--- src/rtl/clint_bridge_if.sv ---
// Bus bundle between the data-side requester, the bridge and the CLINT core.
// The bridge takes the slave view; the requester/CLINT side takes the master view.
interface clint_bridge_if;
    logic        mem_valid;
    logic        mem_instr;
    logic [31:0] mem_addr;
    logic [31:0] mem_wdata;
    logic [3:0]  mem_wstrb;
    logic [31:0] mem_rdata;
    logic        mem_ready;
    logic        mem_error;

    logic        clint_valid;
    logic        clint_instr;
    logic [31:0] clint_addr;
    logic [31:0] clint_wdata;
    logic [3:0]  clint_wstrb;
    logic [31:0] clint_rdata;
    logic        clint_ready;
    logic [63:0] clint_mtime;

    modport master (
        output mem_valid, mem_instr, mem_addr, mem_wdata, mem_wstrb,
        input  mem_rdata, mem_ready, mem_error,
        input  clint_valid, clint_instr, clint_addr, clint_wdata, clint_wstrb,
        output clint_rdata, clint_ready, clint_mtime
    );

    modport slave (
        input  mem_valid, mem_instr, mem_addr, mem_wdata, mem_wstrb,
        output mem_rdata, mem_ready, mem_error,
        output clint_valid, clint_instr, clint_addr, clint_wdata, clint_wstrb,
        input  clint_rdata, clint_ready, clint_mtime
    );
endinterface

--- src/rtl/clint_bridge.sv ---
// CLINT bus front end: one request at a time, address rebasing, timeout errors
// and a snapshot of mtime[63:32] so a low-then-high mtime read cannot tear.
//
// state | meaning
// IDLE  | waiting for mem_valid; faults and shadow hits answered directly
// REQ   | clint_valid high for this one cycle
// WAIT  | waiting for clint_ready or timeout
// RESP  | mem_ready pulse with mem_rdata / mem_error
module clint_bridge #(
    parameter logic [31:0] CLINT_BASE = 32'h0200_0000,
    parameter int unsigned TIMEOUT    = 15
) (
    input  logic          clk,
    input  logic          rst,
    clint_bridge_if.slave bus
);
    localparam logic [1:0]  S_IDLE = 2'd0;
    localparam logic [1:0]  S_REQ  = 2'd1;
    localparam logic [1:0]  S_WAIT = 2'd2;
    localparam logic [1:0]  S_RESP = 2'd3;

    localparam logic [7:0]  TIMEOUT_CNT  = 8'(TIMEOUT);
    localparam logic [31:0] WINDOW       = 32'h0001_0000;
    localparam logic [31:0] OFF_MTIME_LO = 32'h0000_BFF8;
    localparam logic [31:0] OFF_MTIME_HI = 32'h0000_BFFC;

    logic [1:0]  state_q, state_d;
    logic [7:0]  cnt_q, cnt_d;
    logic [31:0] shadow_hi_q, shadow_hi_d;
    logic        shadow_vld_q, shadow_vld_d;

    logic [31:0] mem_rdata_q, mem_rdata_d;
    logic        mem_ready_q, mem_ready_d;
    logic        mem_error_q, mem_error_d;
    logic        clint_valid_q, clint_valid_d;
    logic [31:0] clint_addr_q, clint_addr_d;
    logic [31:0] clint_wdata_q, clint_wdata_d;
    logic [3:0]  clint_wstrb_q, clint_wstrb_d;

    logic [31:0] req_off;
    logic        req_fault;
    logic        req_shadow_hit;
    logic        unused_mtime_lo;

    // Unsigned wrap of the subtraction makes addresses below the base land outside the window too.
    assign req_off        = bus.mem_addr - CLINT_BASE;
    assign req_fault      = bus.mem_instr || (req_off >= WINDOW) || (bus.mem_addr[1:0] != 2'b00);
    assign req_shadow_hit = (req_off == OFF_MTIME_HI) && (bus.mem_wstrb == 4'h0) && shadow_vld_q;

    assign unused_mtime_lo = ^bus.clint_mtime[31:0];

    always_comb begin
        state_d       = state_q;
        cnt_d         = cnt_q;
        shadow_hi_d   = shadow_hi_q;
        shadow_vld_d  = shadow_vld_q;
        mem_rdata_d   = 32'h0;
        mem_ready_d   = 1'b0;
        mem_error_d   = 1'b0;
        clint_valid_d = 1'b0;
        clint_addr_d  = clint_addr_q;
        clint_wdata_d = clint_wdata_q;
        clint_wstrb_d = clint_wstrb_q;

        case (state_q)
            S_IDLE: begin
                if (bus.mem_valid) begin
                    clint_addr_d  = req_off;
                    clint_wdata_d = bus.mem_wdata;
                    clint_wstrb_d = bus.mem_wstrb;
                    if (req_fault) begin
                        state_d     = S_RESP;
                        mem_ready_d = 1'b1;
                        mem_error_d = 1'b1;
                    end else if (req_shadow_hit) begin
                        state_d      = S_RESP;
                        mem_ready_d  = 1'b1;
                        mem_rdata_d  = shadow_hi_q;
                        shadow_vld_d = 1'b0;
                    end else begin
                        state_d       = S_REQ;
                        clint_valid_d = 1'b1;
                    end
                end
            end
            S_REQ: begin
                state_d = S_WAIT;
                cnt_d   = 8'd0;
                if (clint_addr_q == OFF_MTIME_LO && clint_wstrb_q == 4'h0) begin
                    shadow_hi_d  = bus.clint_mtime[63:32];
                    shadow_vld_d = 1'b1;
                end else if (clint_wstrb_q != 4'h0 &&
                             (clint_addr_q == OFF_MTIME_LO || clint_addr_q == OFF_MTIME_HI)) begin
                    shadow_vld_d = 1'b0;
                end
            end
            S_WAIT: begin
                if (bus.clint_ready) begin
                    state_d     = S_RESP;
                    mem_ready_d = 1'b1;
                    mem_rdata_d = bus.clint_rdata;
                end else if (cnt_q == TIMEOUT_CNT) begin
                    state_d     = S_RESP;
                    mem_ready_d = 1'b1;
                    mem_error_d = 1'b1;
                end else begin
                    cnt_d = cnt_q + 8'd1;
                end
            end
            S_RESP: begin
                state_d = S_IDLE;
            end
            default: begin
                state_d = S_IDLE;
            end
        endcase
    end

    always_ff @(posedge clk) begin
        if (!rst) begin
            state_q       <= S_IDLE;
            cnt_q         <= 8'd0;
            shadow_hi_q   <= 32'h0;
            shadow_vld_q  <= 1'b0;
            mem_rdata_q   <= 32'h0;
            mem_ready_q   <= 1'b0;
            mem_error_q   <= 1'b0;
            clint_valid_q <= 1'b0;
            clint_addr_q  <= 32'h0;
            clint_wdata_q <= 32'h0;
            clint_wstrb_q <= 4'h0;
        end else begin
            state_q       <= state_d;
            cnt_q         <= cnt_d;
            shadow_hi_q   <= shadow_hi_d;
            shadow_vld_q  <= shadow_vld_d;
            mem_rdata_q   <= mem_rdata_d;
            mem_ready_q   <= mem_ready_d;
            mem_error_q   <= mem_error_d;
            clint_valid_q <= clint_valid_d;
            clint_addr_q  <= clint_addr_d;
            clint_wdata_q <= clint_wdata_d;
            clint_wstrb_q <= clint_wstrb_d;
        end
    end

    assign bus.mem_rdata   = mem_rdata_q;
    assign bus.mem_ready   = mem_ready_q;
    assign bus.mem_error   = mem_error_q;
    assign bus.clint_valid = clint_valid_q;
    assign bus.clint_instr = 1'b0;
    assign bus.clint_addr  = clint_addr_q;
    assign bus.clint_wdata = clint_wdata_q;
    assign bus.clint_wstrb = clint_wstrb_q;
endmodule

--- src/flat_wrapper.sv ---
// flat-port wrapper written by rule: the top's interface ports become plain ports
module clint_bridge_flat 
#(
    parameter logic [31:0] CLINT_BASE = 32'h0200_0000,
    parameter int unsigned TIMEOUT    = 15
)
  (clk, rst, bus_mem_valid, bus_mem_instr, bus_mem_addr, bus_mem_wdata, bus_mem_wstrb, bus_mem_rdata, bus_mem_ready, bus_mem_error, bus_clint_valid, bus_clint_instr, bus_clint_addr, bus_clint_wdata, bus_clint_wstrb, bus_clint_rdata, bus_clint_ready, bus_clint_mtime);
  clint_bridge_if bus_i ();
  input  logic clk;
  input  logic rst;
  input wire logic [$bits(bus_i.mem_valid)-1:0] bus_mem_valid;
  input wire logic [$bits(bus_i.mem_instr)-1:0] bus_mem_instr;
  input wire logic [$bits(bus_i.mem_addr)-1:0] bus_mem_addr;
  input wire logic [$bits(bus_i.mem_wdata)-1:0] bus_mem_wdata;
  input wire logic [$bits(bus_i.mem_wstrb)-1:0] bus_mem_wstrb;
  output wire logic [$bits(bus_i.mem_rdata)-1:0] bus_mem_rdata;
  output wire logic [$bits(bus_i.mem_ready)-1:0] bus_mem_ready;
  output wire logic [$bits(bus_i.mem_error)-1:0] bus_mem_error;
  output wire logic [$bits(bus_i.clint_valid)-1:0] bus_clint_valid;
  output wire logic [$bits(bus_i.clint_instr)-1:0] bus_clint_instr;
  output wire logic [$bits(bus_i.clint_addr)-1:0] bus_clint_addr;
  output wire logic [$bits(bus_i.clint_wdata)-1:0] bus_clint_wdata;
  output wire logic [$bits(bus_i.clint_wstrb)-1:0] bus_clint_wstrb;
  input wire logic [$bits(bus_i.clint_rdata)-1:0] bus_clint_rdata;
  input wire logic [$bits(bus_i.clint_ready)-1:0] bus_clint_ready;
  input wire logic [$bits(bus_i.clint_mtime)-1:0] bus_clint_mtime;
  assign bus_i.mem_valid = bus_mem_valid;
  assign bus_i.mem_instr = bus_mem_instr;
  assign bus_i.mem_addr = bus_mem_addr;
  assign bus_i.mem_wdata = bus_mem_wdata;
  assign bus_i.mem_wstrb = bus_mem_wstrb;
  assign bus_mem_rdata = bus_i.mem_rdata;
  assign bus_mem_ready = bus_i.mem_ready;
  assign bus_mem_error = bus_i.mem_error;
  assign bus_clint_valid = bus_i.clint_valid;
  assign bus_clint_instr = bus_i.clint_instr;
  assign bus_clint_addr = bus_i.clint_addr;
  assign bus_clint_wdata = bus_i.clint_wdata;
  assign bus_clint_wstrb = bus_i.clint_wstrb;
  assign bus_i.clint_rdata = bus_clint_rdata;
  assign bus_i.clint_ready = bus_clint_ready;
  assign bus_i.clint_mtime = bus_clint_mtime;
  clint_bridge #(.CLINT_BASE(CLINT_BASE), .TIMEOUT(TIMEOUT)) u_core (.clk(clk), .rst(rst), .bus(bus_i));
endmodule
--- config.mk ---
export PLATFORM = ihp-sg13g2
export DESIGN_NAME = clint_bridge_flat
export DESIGN_NICKNAME = d
export VERILOG_FILES = /design/src/rtl/clint_bridge_if.sv /design/src/rtl/clint_bridge.sv /design/src/flat_wrapper.sv
export SDC_FILE = /design/constraint.sdc
export NUM_CORES = 1
export LEC_CHECK = 0
export BUFFER_PORTS_ARGS = -buffer_cell sg13g2_buf_2
export CORE_MARGIN = 17
export CORE_UTILIZATION = 54
export CTS_CLUSTER_DIAMETER = 100
export DETAILED_ROUTE_END_ITERATION = 10
export PLACE_DENSITY = 0.87
export SYNTH_ARGS = -nofsm -noshare
export SYNTH_HDL_FRONTEND = slang
export SYNTH_SLANG_ARGS = --single-unit
--- constraint.sdc ---
create_clock -name clk -period 2.5 [get_ports clk]
set_input_delay 0.75 -clock clk [delete_from_list [all_inputs] [get_ports clk]]
set_output_delay 0.75 -clock clk [all_outputs]
set_load 0.03 [all_outputs]
### Yosys cells after proc, flatten, opt, wreduce, memory -nomap -nowiden

Cells that the tools add are included.

* logic and storage cells: 82
* bits in registers: 146
* bits of input ports: 169
* output and inout port bits: 104

* add/sub/neg operators: 2
* muxes and demuxes: 31
* equality and inequality tests: 14
* reductions and logical operators: 20
* $lt $le $gt $ge: 1
* bitwise operators: 3

Operators with widths (count)
* $mux W32: 4
* $eq A32 B16 Y1 const B: 3
* $pmux W32 S2: 1
* $ge A32 B17 Y1 const B: 1
* $sub A32 B26 Y32 const B: 1
* $mux W8: 2
* $pmux W8 S2: 1
* $mux W1: 14
* $mux W2: 5
* $add A8 B1 Y8 const B: 1
* $eq A8 B4 Y1 const B: 1
* $logic_not A4 Y1: 2
* $ne A2 B2 Y1 const B: 4
* $pmux W2 S4: 1
* $pmux W1 S2: 3
* $reduce_and A2 Y1: 3
* $reduce_bool A2 Y1: 3
* $reduce_and A5 Y1: 1
* $eq A2 B2 Y1 const B: 2
* $logic_and A1 B1 Y1: 4
* $reduce_bool A4 Y1: 1
* $reduce_or A4 Y1: 1
* $logic_or A1 B1 Y1: 3
* $ne A3 B1 Y1 const B: 1
* other kinds (6): 8

### Logic depth before layout (Yosys ltp)

Gate-level depths: netlist (run 1).

* depth after elaboration: 8
* depth in mapped cells: 8
* mapped depth without buffers: 5

### Worst setup path before layout (run 1)

OpenSTA, ideal clock, no wires.

* path type: input-to-reg
* start: in bus_mem_addr[12]
* end: reg u_core.mem_rdata_q[10], in the netlist u_core.bus.mem_rdata[10]
* cell stages on the path: 6
* buffers on the path: 1
* slack: 594 ps
* data arrival time: 1790 ps
* setup time: 117 ps
* required time: 2383 ps
* path through: and4_1 -> nand4_1 -> or4_1 -> nor4_2 -> buf_8 -> a21o_1

* cells in the longest elaborated chain, start to end: 8
* elaborated cells between the ends (all ways): 11
* classes of those cells: 1 x add/sub; 1 x order compare; 1 x eq/ne; 4 x mux; 4 x reduce/logical

Ends and longest elaborated chain
* start: declaration: line flat_wrapper.sv:13 `input wire logic [$bits(bus_i.mem_addr)-1:0] bus_mem_addr;`
* $sub A32 B26 Y32 *: line clint_bridge.sv:46 `assign req_off = bus.mem_addr - CLINT_BASE;`
* branches (longest 4 deep; another with $ge A32 B17 Y1)
* $mux W32 *: line clint_bridge.sv:71 `if (req_fault) begin`
* $mux W32 *: line clint_bridge.sv:67 `if (bus.mem_valid) begin`
* $pmux W32 S2 *: line clint_bridge.sv:65 `case (state_q)`
* end signal: assignment: line clint_bridge.sv:137 `mem_rdata_q <= mem_rdata_d;`
* end: declaration: line clint_bridge.sv:32 `logic [31:0] mem_rdata_q, mem_rdata_d;`

Every way passes the cells marked *.
A chain may end at the register's enable or synchronous reset.

### Worst setup path in the final report (run 1)

* start: in bus_mem_addr[12]
* end: reg u_core.mem_rdata_q[8], in the netlist u_core.bus.mem_rdata[8]

Same word-level chain as after synthesis.

==> impl_metrics.env, run 1 <==
export IMPL_status="complete, but fails checks"
export IMPL_failing_checks="fanout limit"
export IMPL_clk_insertion_delay_late_ns=0.37
export IMPL_holdCritPathClass="flop to flop"
export IMPL_die_h_um=184
export IMPL_drt_wirelength_per_cell_um=25.5
export IMPL_post_synth_inst_count=694
export IMPL_effective_utilization_at_floorplan=0.552
export IMPL_yosysTopAreaCell="dfrbpq_1"
export IMPL_die_area_sq_um=34000
export IMPL_worstSetupStartpointType="input pin"
export IMPL_min_delay_path_depth=2
export IMPL_fraction_of_synthesized_area_in_multiplexers=0.00149
export IMPL_fp_coreArea_sq_um=22100
export IMPL_routed_wirelength_mm=29.6
export IMPL_synth_cell_types=35
export IMPL_timing_critical_path_arrival_ns=2.09
export IMPL_cts_tree="built"
export IMPL_final_hold_viol_count=0
export IMPL_syn_mean_instance_area_sq_um=17.6
export IMPL_total_net_switching_power_uw=1180
export IMPL_path_max_fanout=8
export IMPL_yosys_warnings=1
export IMPL_global_route_wire_length_before_repair_mm=44.6
export IMPL_die_w_um=184
export IMPL_clock_sinks=146
export IMPL_grt_ovfl_total=0
export IMPL_synth_top_cells_by_count="dfrbpq_1 (146), nand2_1 (131), a21oi_1 (108)"
export IMPL_fill_cells=924
export IMPL_synthSimpleGateAreaFrac=0.200
export IMPL_p_clk_frac=0.419
export IMPL_grt_use_metal4=0
export IMPL_slew_violations=0
export IMPL_cts_max_level=5
export IMPL_ctsRootBufferMaster="buf_8"
export IMPL_synth_seq_area_share=0.587
export IMPL_first_global_vias=6401
export IMPL_hold_buffers=0
export IMPL_detail_route_vias_per_cell=5.36
export IMPL_post_synth_top_count_cell="dfrbpq_1"
export IMPL_tap_cells=0
export IMPL_gp_congestion=0.600
export IMPL_synth_flop_cell="dfrbpq_1"
export IMPL_drtPass1Iterations=4
export IMPL_cts_made_buffers=49
export IMPL_p_per_cell_area_nw_per_um2=386
export IMPL_end_kind="flop"
export IMPL_cts_setup_buffers=0
export IMPL_holdPathEnd="u_core.bus.clint_wdata[25]"
export IMPL_worst_r2r_path_depth=7
export IMPL_cp_slowest_stage_delay_ns=0.25
export IMPL_finalNetCount=1317
export IMPL_setup_tns_ns=0
export IMPL_layout_drive_gt1_share=0.256
export IMPL_synth_xor_area_frac=0.00476
export IMPL_global_route_usage_metal3=0.186
export IMPL_power_switching_share=0.181
export IMPL_drtIter0Drc=524
export IMPL_antenna_violations_before_repair=0
export IMPL_setup_repair_after_global_routing_missed_its_margin="no"
export IMPL_syn_area_sq_um=12200
export IMPL_synth_ff_latch_count=146
export IMPL_ctsResizeCount=0
export IMPL_cp_data_required_time_ns=2.75
export IMPL_grt_start_max_net_pins=17
export IMPL_dp_worst_setup_slack_ns=0.291
export IMPL_area_growth_pct=39.1
export IMPL_netlist_area_leader_share=0.587
export IMPL_timing_final_crit_period_ns=1.84
export IMPL_worstSetupPathType="input pin to flop"
export IMPL_post_synth_main_area_contributors="dfrbpq_1 (59%), a21oi_1 (8.0%), nand2_1 (7.8%)"
export IMPL_maxCapViolations=0
export IMPL_finalWorstSetupSlack_ns=0.660
export IMPL_grt_busiest_layer="Metal2"
export IMPL_clock_tree_buffer_depth=3
export IMPL_post_route_cell_area_sq_um=17000
export IMPL_timing_hold_worst_start="u_core.bus.clint_wdata[25]"
export IMPL_share_seq_of_total_power=0.506
export IMPL_slew_limit_headroom=0.821
export IMPL_fmax_ghz=0.543
export IMPL_ir_drop_worst_case_vdd_v=0.00758
export IMPL_area_of_placed_instances_sq_um=15400
export IMPL_fin_crit_sh=0.736
export IMPL_slowest_stage="or4_1"
export IMPL_vias=6214
export IMPL_worst_setup_hold_path_clk_slew_ns=0.03
export IMPL_antennaDiodeCount=0
export IMPL_dpl_hpwl_mm=22.8
export IMPL_ff2ff_setup_slack_ns=0.74
export IMPL_number_of_failing_setup_endpoints_in_the_final_timing_report=0
export IMPL_tightest_slew_ns=0.448
export IMPL_comb_power_share=0.075
export IMPL_crit_path_cell_trace="buf_2 -> and4_1 -> nand4_1 -> or4_1 -> nor4_2 -> buf_2 -> buf_1 -> a21o_1"
export IMPL_finalClockSkew_ns=0.00649
export IMPL_reg2reg_to="u_core.shadow_hi_q[9]"
export IMPL_final_core_utilization=0.768
export IMPL_dominant_combinational_cell_family_by_area_after_synthesis="simple AND/OR/NAND/NOR gates"
export IMPL_grt_use_total=0.116
export IMPL_drt_drc_violations_left=0
export IMPL_use_metal2=0.287
export IMPL_multiInputGateArea_sq_um=4400
export IMPL_crit_path_frequent_cell="buf_2"
export IMPL_power_internal_uw=5360
export IMPL_synth_compound_area_frac=0.154
export IMPL_max_fanout_violation_count=1
export IMPL_worst_hold_slack_ns=0.296
export IMPL_io_pin_count=273
export IMPL_count_of_buffers_inserted_at_the_top_level_ports=239
export IMPL_leak_pwr_uw=0.446
export IMPL_ant_nets=0
export IMPL_worst_r2r_startpoint="u_core.bus.clint_addr[24]"
export IMPL_std_cell_rows=39
export IMPL_final_seq_area_sq_um=7150
[power groups by stage]
stage	Combinational [uW]	Sequential, uW	Clock (uW)
after floorplan	204	3400	0
after detailed placement	478	3330	0
after global routing	538	3310	2870
after global placement	471	3330	0
after CTS	484	3310	2750
final	492	3310	2740
[worst max-delay path, delay by kind of cell]
family	cells	cell delay, ns
compound gates	1	0.16
simple gates	4	0.74
buf+inv	3	0.44
[sequential cells by signal, indices dropped and copies added, names as in the netlist]
register and flops:
u_core.bus.clint_valid 1, u_core.bus.mem_error 1, u_core.bus.clint_addr 32, u_core.bus.clint_wdata 32, u_core.cnt_q 8, u_core.bus.mem_rdata 32
u_core.state_q 2, u_core.bus.mem_ready 1, u_core.shadow_hi_q 32, u_core.shadow_vld_q 1, u_core.bus.clint_wstrb 4
[per-layer routing]
| metal | vias to the layer above | wire length, um |
|---|---|---|
| Metal5 | - | 0 |
| Metal3 | 156 | 13500 |
| Metal1 | 3271 | - |
| Metal2 | 2787 | 15400 |
| Metal4 | 0 | 718 |
[layout by cell type (no fill, tap or decap), types with 3 or more instances in the layout]
cell type  instances
buf_1             73
a22oi_1            4
xnor2_1            3
buf_16            16
nand4_1           11
nor3_1             8
inv_1             22
nor2_1            18
tiehi            146
o21ai_1           48
nand3_1           36
a21oi_1          108
and3_1             5
nand2_1          131
buf_2            240
nor2b_1            6
buf_8             33
nand2b_1           4
and4_1             3
nor4_1            14
a21o_1            33
and2_1            36
or4_1              3
dfrbpq_1         146
[layout make-up]
class                           count  share of cell area
Multi-Input combinational cell    481               0.259
Clock buffer                       49              0.0887
Timing Repair Buffer              313               0.160
Tie cell                          147              0.0629
Clock inverter                     14             0.00449
Sequential cell                   146               0.422
Inverter                           10             0.00342
[logic make-up (layout without fill, tap and decap cells)]
group	count (synthesis)	count (layout)
XOR/XNOR	4	4
buffers and inverters	65	386
AND/OR/NAND/NOR	283	283
flip-flops	146	146
other	2	147
AO/OA/AOI/OAI	193	193
multiplexers	1	1
[per-stage QoR]
step | std cells | total power [uW]
after floorplan | 839 | 3600
after global placement | 1097 | 3800
after detailed placement | 1097 | 3810
after CTS | 1160 | 6540
after global routing | 1160 | 6720
final | 1160 | 6540
[worst max path at each step]
stage / start / end / slack, ns / depth (start not counted)
floorplan: bus_mem_addr[12] / u_core.bus.mem_rdata[10] / 0.59 / 6
global placement: bus_mem_addr[12] / u_core.bus.mem_rdata[28] / 0.33 / 8
detailed placement: bus_mem_addr[12] / u_core.bus.mem_rdata[29] / 0.29 / 8
CTS: bus_mem_addr[12] / u_core.bus.mem_rdata[29] / 0.68 / 8
global route: u_core.bus.clint_addr[24] / u_core.shadow_hi_q[3] / 0.54 / 6
finish: bus_mem_addr[12] / u_core.bus.mem_rdata[8] / 0.66 / 8
Note: power is estimated with default switching activity, not from simulation.
==> run 2, diff against run 1 <==
Settings changed: CORE_UTILIZATION 54 to 46, PLACE_DENSITY 0.87 to 0.79.
Clock period 2.5 ns to 1.6 ns, I/O delays scaled along.
==> run 2 against run 1 <==
The flow still finishes with violations (fanout limit). Largest cell class unchanged. Cell area rose by 3.3%. Sequential cell count did not move. Largest power group unchanged. Combinational power rose by 67%. Routed wire length rose by 0.71%.
==> impl_metrics.env, run 2 (synthesis gave the netlist of run 1 again) <==
export IMPL_total_net_switching_power_uw=1850
export IMPL_number_of_failing_setup_endpoints_in_the_final_timing_report=0
export IMPL_dp_worst_setup_slack_ns=-0.165
export IMPL_holdCritPathClass="input pin to flop"
export IMPL_area_growth_pct=43.7
export IMPL_grt_use_total=0.102
export IMPL_antenna_violations_before_repair=0
export IMPL_worst_r2r_startpoint="u_core.bus.clint_addr[28]"
export IMPL_fmax_ghz=0.682
export IMPL_worstSetupPathType="flop to flop"
export IMPL_timing_final_crit_period_ns=1.47
export IMPL_grt_ovfl_total=0
export IMPL_p_per_cell_area_nw_per_um2=586
export IMPL_status="complete, but fails checks"
export IMPL_worstSetupStartpointType="flop"
export IMPL_vias=6255
export IMPL_std_cell_rows=42
export IMPL_ant_nets=0
export IMPL_layout_commonest_cell="buf_2"
export IMPL_power_internal_uw=8410
export IMPL_cp_slowest_stage_delay_ns=0.20
export IMPL_die_area_sq_um=38700
export IMPL_mostFrequentLayoutCells="buf_2 (250), dfrbpq_1 (146), tiehi (146)"
export IMPL_p_clk_frac=0.416
export IMPL_antennaDiodeCount=0
export IMPL_worst_hold_slack_ns=0.284
export IMPL_path_max_fanout=8
export IMPL_hold_buffers=0
export IMPL_failing_checks="fanout limit"
export IMPL_slew_violations=0
export IMPL_finalClockSkew_ns=0.00463
export IMPL_die_w_um=197
export IMPL_ff2ff_setup_slack_ns=0.13
export IMPL_layout_drive_gt1_share=0.268
export IMPL_crit_path_frequent_cell="nor4_2"
export IMPL_detail_route_vias_per_cell=5.20
export IMPL_ctsRootBufferMaster="buf_8"
export IMPL_first_global_vias=6656
export IMPL_worst_r2r_path_depth=8
export IMPL_worst_setup_hold_path_clk_slew_ns=0.03
export IMPL_ir_drop_worst_case_vdd_v=0.0132
export IMPL_max_fanout_violation_count=1
export IMPL_area_of_placed_instances_sq_um=15900
export IMPL_worstPathBufferInverterCount=3
export IMPL_slowest_stage="dfrbpq_1"
export IMPL_slew_limit_headroom=0.803
export IMPL_comb_power_share=0.080
export IMPL_tightest_slew_ns=0.493
export IMPL_die_h_um=197
export IMPL_fill_cells=1246
export IMPL_timing_critical_path_arrival_ns=1.70
export IMPL_io_pin_count=273
export IMPL_cts_max_level=5
export IMPL_maxCapViolations=0
export IMPL_drtPass1Iterations=4
export IMPL_setup_tns_ns=0
export IMPL_finalNetCount=1359
export IMPL_power_switching_share=0.180
export IMPL_fin_crit_sh=0.916
export IMPL_holdPathEnd="u_core.bus.clint_wdata[5]"
export IMPL_tap_cells=0
export IMPL_finalWorstSetupSlack_ns=0.135
export IMPL_global_route_wire_length_before_repair_mm=45.8
export IMPL_crit_path_cell_trace="nor4_2 -> nand4_1 -> buf_2 -> nor4_2 -> buf_8 -> buf_1 -> nand3_1 -> a21oi_1"
export IMPL_reg2reg_to="u_core.shadow_hi_q[16]"
export IMPL_grt_start_max_net_pins=17
export IMPL_timing_hold_worst_start="bus_mem_wdata[5]"
export IMPL_gp_congestion=0.598
export IMPL_effective_utilization_at_floorplan=0.473
export IMPL_clock_sinks=146
export IMPL_final_core_utilization=0.680
export IMPL_dpl_hpwl_mm=23.8
export IMPL_end_kind="flop"
export IMPL_critical_path_top_delay_family="simple AND/OR/NAND/NOR gates"
export IMPL_cts_made_buffers=49
export IMPL_share_seq_of_total_power=0.504
export IMPL_count_of_buffers_inserted_at_the_top_level_ports=239
export IMPL_clock_tree_buffer_depth=3
export IMPL_leak_pwr_uw=0.640
export IMPL_cp_data_required_time_ns=1.83
export IMPL_drt_drc_violations_left=0
export IMPL_cts_tree="built"
export IMPL_clk_insertion_delay_late_ns=0.37
export IMPL_final_seq_area_sq_um=7150
export IMPL_min_delay_path_depth=3
export IMPL_multiInputGateArea_sq_um=4410
export IMPL_setup_repair_after_global_routing_missed_its_margin="no"
export IMPL_fp_coreArea_sq_um=25800
export IMPL_drt_wirelength_per_cell_um=24.8
export IMPL_final_hold_viol_count=0
export IMPL_drtIter0Drc=454
export IMPL_routed_wirelength_mm=29.8
export IMPL_post_route_cell_area_sq_um=17500
-- run 2: metal layers --
layer   wire length (um)  track usage  vias to the layer above
Metal1                 -            -                     3362
Metal2             15100        0.244                     2769
Metal3             14000        0.171                      124
Metal4               682      0.00171                        0
Metal5                 0            0                        -
-- run 2: power groups by stage --
| stage | Combinational (uW) | Sequential (uW) | Clock [uW] |
|---|---|---|---|
| 2_1_floorplan | 319 | 5310 | 0 |
| 3_5_place_dp | 808 | 5210 | 0 |
| 4_1_cts | 814 | 5170 | 4310 |
| 6_report | 823 | 5170 | 4270 |
| 5_1_grt | 899 | 5180 | 4490 |
| 3_3_place_gp | 797 | 5200 | 0 |
-- run 2: cell type report --
class | count | area share
Multi-Input combinational cell | 481 | 0.252
Timing Repair Buffer | 355 | 0.186
Sequential cell | 146 | 0.408
Clock buffer | 49 | 0.0859
Inverter | 10 | 0.00331
Clock inverter | 14 | 0.00435
Tie cell | 147 | 0.0609
-- run 2: timing repair --
item	4_1_cts	5_1_grt
setup buffers	0	1
endpoints found under the setup margin	0	32
gates resized for setup	0	1
-- run 2: through the flow --
step / power, uW / instances
after floorplan: 5630 / 839
after global placement: 6000 / 1138
after detailed placement: 6020 / 1138
after CTS: 10300 / 1201
after global routing: 10600 / 1202
final: 10300 / 1202
-- run 2: worst max path at each step --
stage	start	endpoint	slack [ns]	cells past startpoint
after floorplan	bus_mem_addr[12]	u_core.bus.mem_rdata[10]	-0.0002	6
after global placement	bus_mem_addr[12]	u_core.bus.mem_rdata[24]	-0.13	8
after detailed placement	bus_mem_addr[11]	u_core.bus.mem_rdata[25]	-0.17	8
after CTS	u_core.bus.clint_addr[28]	u_core.shadow_hi_q[18]	0.03	7
after global routing	u_core.bus.clint_wstrb[0]	u_core.shadow_hi_q[16]	0.005	5
final	u_core.bus.clint_addr[28]	u_core.shadow_hi_q[16]	0.13	8
-- run 2: worst register-to-register path, stage delays in order (launching register included) --
cell and delay (ns):
dfrbpq_1 0.20, nor4_2 0.20, nand4_1 0.12, buf_2 0.12, nor4_2 0.18, buf_8 0.14
buf_1 0.15, nand3_1 0.12, a21oi_1 0.11
==> run 3, diff against run 2 <==
Settings changed: ABC_AREA set to 1.
==> run 3 against run 2 <==
The flow still finishes with violations (fanout limit). Worst setup slack better by 0.077 ns. Clock skew barely moved. Maximum frequency up 5.6%. Count of clock-buffer cells in the layout unchanged. Largest power group unchanged. Routed wire length fell by 3.9%. Clock power about the same. Hold slack better by 0.0020 ns. Critical path depth shrank 1. Critical path type unchanged. Highest routed layer unchanged. Sequential share of layout area grew 0.64 points. Via count up 0.21%.
==> impl_metrics.env, run 3 <==
export IMPL_clk_insertion_delay_late_ns=0.37
export IMPL_layout_drive_gt1_share=0.267
export IMPL_drt_wirelength_per_cell_um=23.2
export IMPL_worst_hold_slack_ns=0.286
export IMPL_synth_top_cells_by_count="dfrbpq_1 (146), a21oi_1 (104), nor2_1 (104)"
export IMPL_ir_drop_worst_case_vdd_v=0.0153
export IMPL_antennaDiodeCount=0
export IMPL_ant_nets=0
export IMPL_failing_checks="fanout limit"
export IMPL_slew_violations=0
export IMPL_finalNetCount=1392
export IMPL_gp_congestion=0.519
export IMPL_layout_commonest_cell="buf_2"
export IMPL_end_kind="flop"
export IMPL_fill_cells=1271
export IMPL_tightest_slew_ns=0.229
export IMPL_dpl_hpwl_mm=23.1
export IMPL_antenna_violations_before_repair=0
export IMPL_global_route_wire_length_before_repair_mm=43.1
export IMPL_io_pin_count=273
export IMPL_grt_use_total=0.0978
export IMPL_clock_sinks=146
export IMPL_count_of_buffers_inserted_at_the_top_level_ports=239
export IMPL_post_synth_top_count_cell="dfrbpq_1"
export IMPL_synth_xor_area_frac=0.00594
export IMPL_total_power_uw=10600
export IMPL_syn_area_sq_um=12200
export IMPL_grt_ovfl_total=0
export IMPL_finalClockSkew_ns=0.00496
export IMPL_slew_limit_headroom=0.909
export IMPL_worstSetupPathType="flop to flop"
export IMPL_hold_buffers=0
export IMPL_crit_path_frequent_cell="buf_1"
export IMPL_ctsRootBufferMaster="buf_8"
export IMPL_worstSetupStartpointType="flop"
export IMPL_path_max_fanout=8
export IMPL_synth_cell_types=29
export IMPL_leak_pwr_uw=0.647
export IMPL_drt_drc_violations_left=0
export IMPL_cp_slowest_stage_delay_ns=0.21
export IMPL_clock_tree_buffer_depth=3
export IMPL_timing_critical_path_arrival_ns=1.62
export IMPL_synth_seq_area_share=0.585
export IMPL_fin_crit_sh=0.868
export IMPL_max_fanout_violation_count=1
export IMPL_drtIter0Drc=353
export IMPL_cp_data_required_time_ns=1.83
export IMPL_netlist_area_leader_share=0.585
export IMPL_final_seq_area_sq_um=7150
export IMPL_final_hold_viol_count=0
export IMPL_cts_tree="built"
export IMPL_area_growth_pct=41.2
export IMPL_setup_repair_after_global_routing_missed_its_margin="no"
export IMPL_slowest_stage="dfrbpq_1"
export IMPL_effective_utilization_at_floorplan=0.474
export IMPL_crit_path_cell_trace="nor2_1 -> nand2_2 -> inv_1 -> buf_1 -> buf_1 -> nand3_1 -> a21oi_1"
export IMPL_first_global_vias=6279
export IMPL_drtPass1Iterations=4
export IMPL_p_per_cell_area_nw_per_um2=616
export IMPL_yosys_warnings=1
export IMPL_post_synth_inst_count=751
export IMPL_mostFrequentLayoutCells="buf_2 (252), dfrbpq_1 (146), tiehi (146)"
export IMPL_tap_cells=0
export IMPL_die_area_sq_um=38800
export IMPL_dominant_combinational_cell_family_by_area_after_synthesis="simple AND/OR/NAND/NOR gates"
export IMPL_vias=6268
export IMPL_fmax_ghz=0.720
export IMPL_die_h_um=197
export IMPL_worst_setup_hold_path_clk_slew_ns=0.03
export IMPL_timing_final_crit_period_ns=1.39
export IMPL_std_cell_rows=42
export IMPL_cts_max_level=5
export IMPL_number_of_failing_setup_endpoints_in_the_final_timing_report=0
export IMPL_detail_route_vias_per_cell=5.08
export IMPL_synth_flop_cell="dfrbpq_1"
export IMPL_status="complete, but fails checks"
export IMPL_syn_mean_instance_area_sq_um=16.3
export IMPL_holdCritPathClass="flop to flop"
export IMPL_synthSimpleGateAreaFrac=0.199
export IMPL_grt_start_max_net_pins=17
export IMPL_maxCapViolations=0
export IMPL_routed_wirelength_mm=28.7
export IMPL_yosysTopAreaCell="dfrbpq_1"
export IMPL_fraction_of_synthesized_area_in_multiplexers=0
export IMPL_cts_made_buffers=49
export IMPL_synth_ff_latch_count=146
export IMPL_multiInputGateArea_sq_um=4100
export IMPL_synth_compound_area_frac=0.131
export IMPL_die_w_um=197
export IMPL_fp_coreArea_sq_um=25800
export IMPL_post_synth_main_area_contributors="dfrbpq_1 (59%), a21oi_1 (7.7%), nor2_1 (6.2%)"
[run 3: area by class of cell]
class                           count  share of cell area
Timing Repair Buffer              323               0.167
Clock inverter                     14             0.00442
Multi-Input combinational cell    472               0.238
Inverter                           84              0.0272
Clock buffer                       49              0.0872
Tie cell                          147              0.0619
Sequential cell                   146               0.415
[run 3: metal layers]
layer | up-vias | wire length, um | track usage
Metal2 | 2744 | 16200 | 0.259
Metal5 | - | 0 | 0
Metal3 | 141 | 11500 | 0.142
Metal1 | 3383 | - | -
Metal4 | 0 | 997 | 0.00422
[run 3: through the flow]
step | setup WS (ns) | cells | utilization | cell area, sq um | setup TNS (ns)
2_1_floorplan | 0.310 | 896 | - | 13300 | 0
3_3_place_gp | -0.0327 | 1172 | 0.608 | 15700 | -0.253
3_5_place_dp | -0.0949 | 1172 | 0.608 | 15700 | -1.10
4_1_cts | 0.140 | 1235 | 0.669 | 17200 | 0
5_1_grt | 0.0268 | 1235 | 0.670 | 17200 | 0
6_report | 0.212 | 1235 | 0.670 | 17200 | 0
[run 3: final timing paths]
check / startpoint / endpoint / slack [ns] / cells past startpoint
worst max-delay path: u_core.state_q[1] / u_core.bus.mem_rdata[6] / 0.21 / 7
worst min-delay path: u_core.bus.clint_wdata[22] / u_core.bus.clint_wdata[22] / 0.29 / 2
worst max register to register: u_core.state_q[1] / u_core.bus.mem_rdata[6] / 0.21 / 7
worst min register to register: u_core.bus.clint_wdata[22] / u_core.bus.clint_wdata[22] / 0.29 / 2
[run 3: timing repair]
item | CTS | global route
hold endpoints to repair | 0 | 0
endpoints found under the setup margin | 0 | 3
resized for setup | 0 | 2
setup buffers | 0 | 0
[run 3: report_power, final]
part / internal (uW) / switching [uW]
Clock: 2990 / 1280
Combinational: 355 / 674
Sequential: 5240 / 81.7
Total: 8580 / 2030
[run 3: logic make-up after synthesis]
| group | after synthesis |
|---|---|
| buf+inv | 131 |
| other cells | 2 |
| simple gates | 292 |
| xor+xnor | 5 |
| compound gates | 175 |
| flops | 146 |
[run 3: worst max-delay path, delay by kind of cell, from the launching register on]
kind            cells  cell delay, ns
flops               1            0.21
simple gates        3            0.51
buf+inv             3            0.43
compound gates      1            0.11
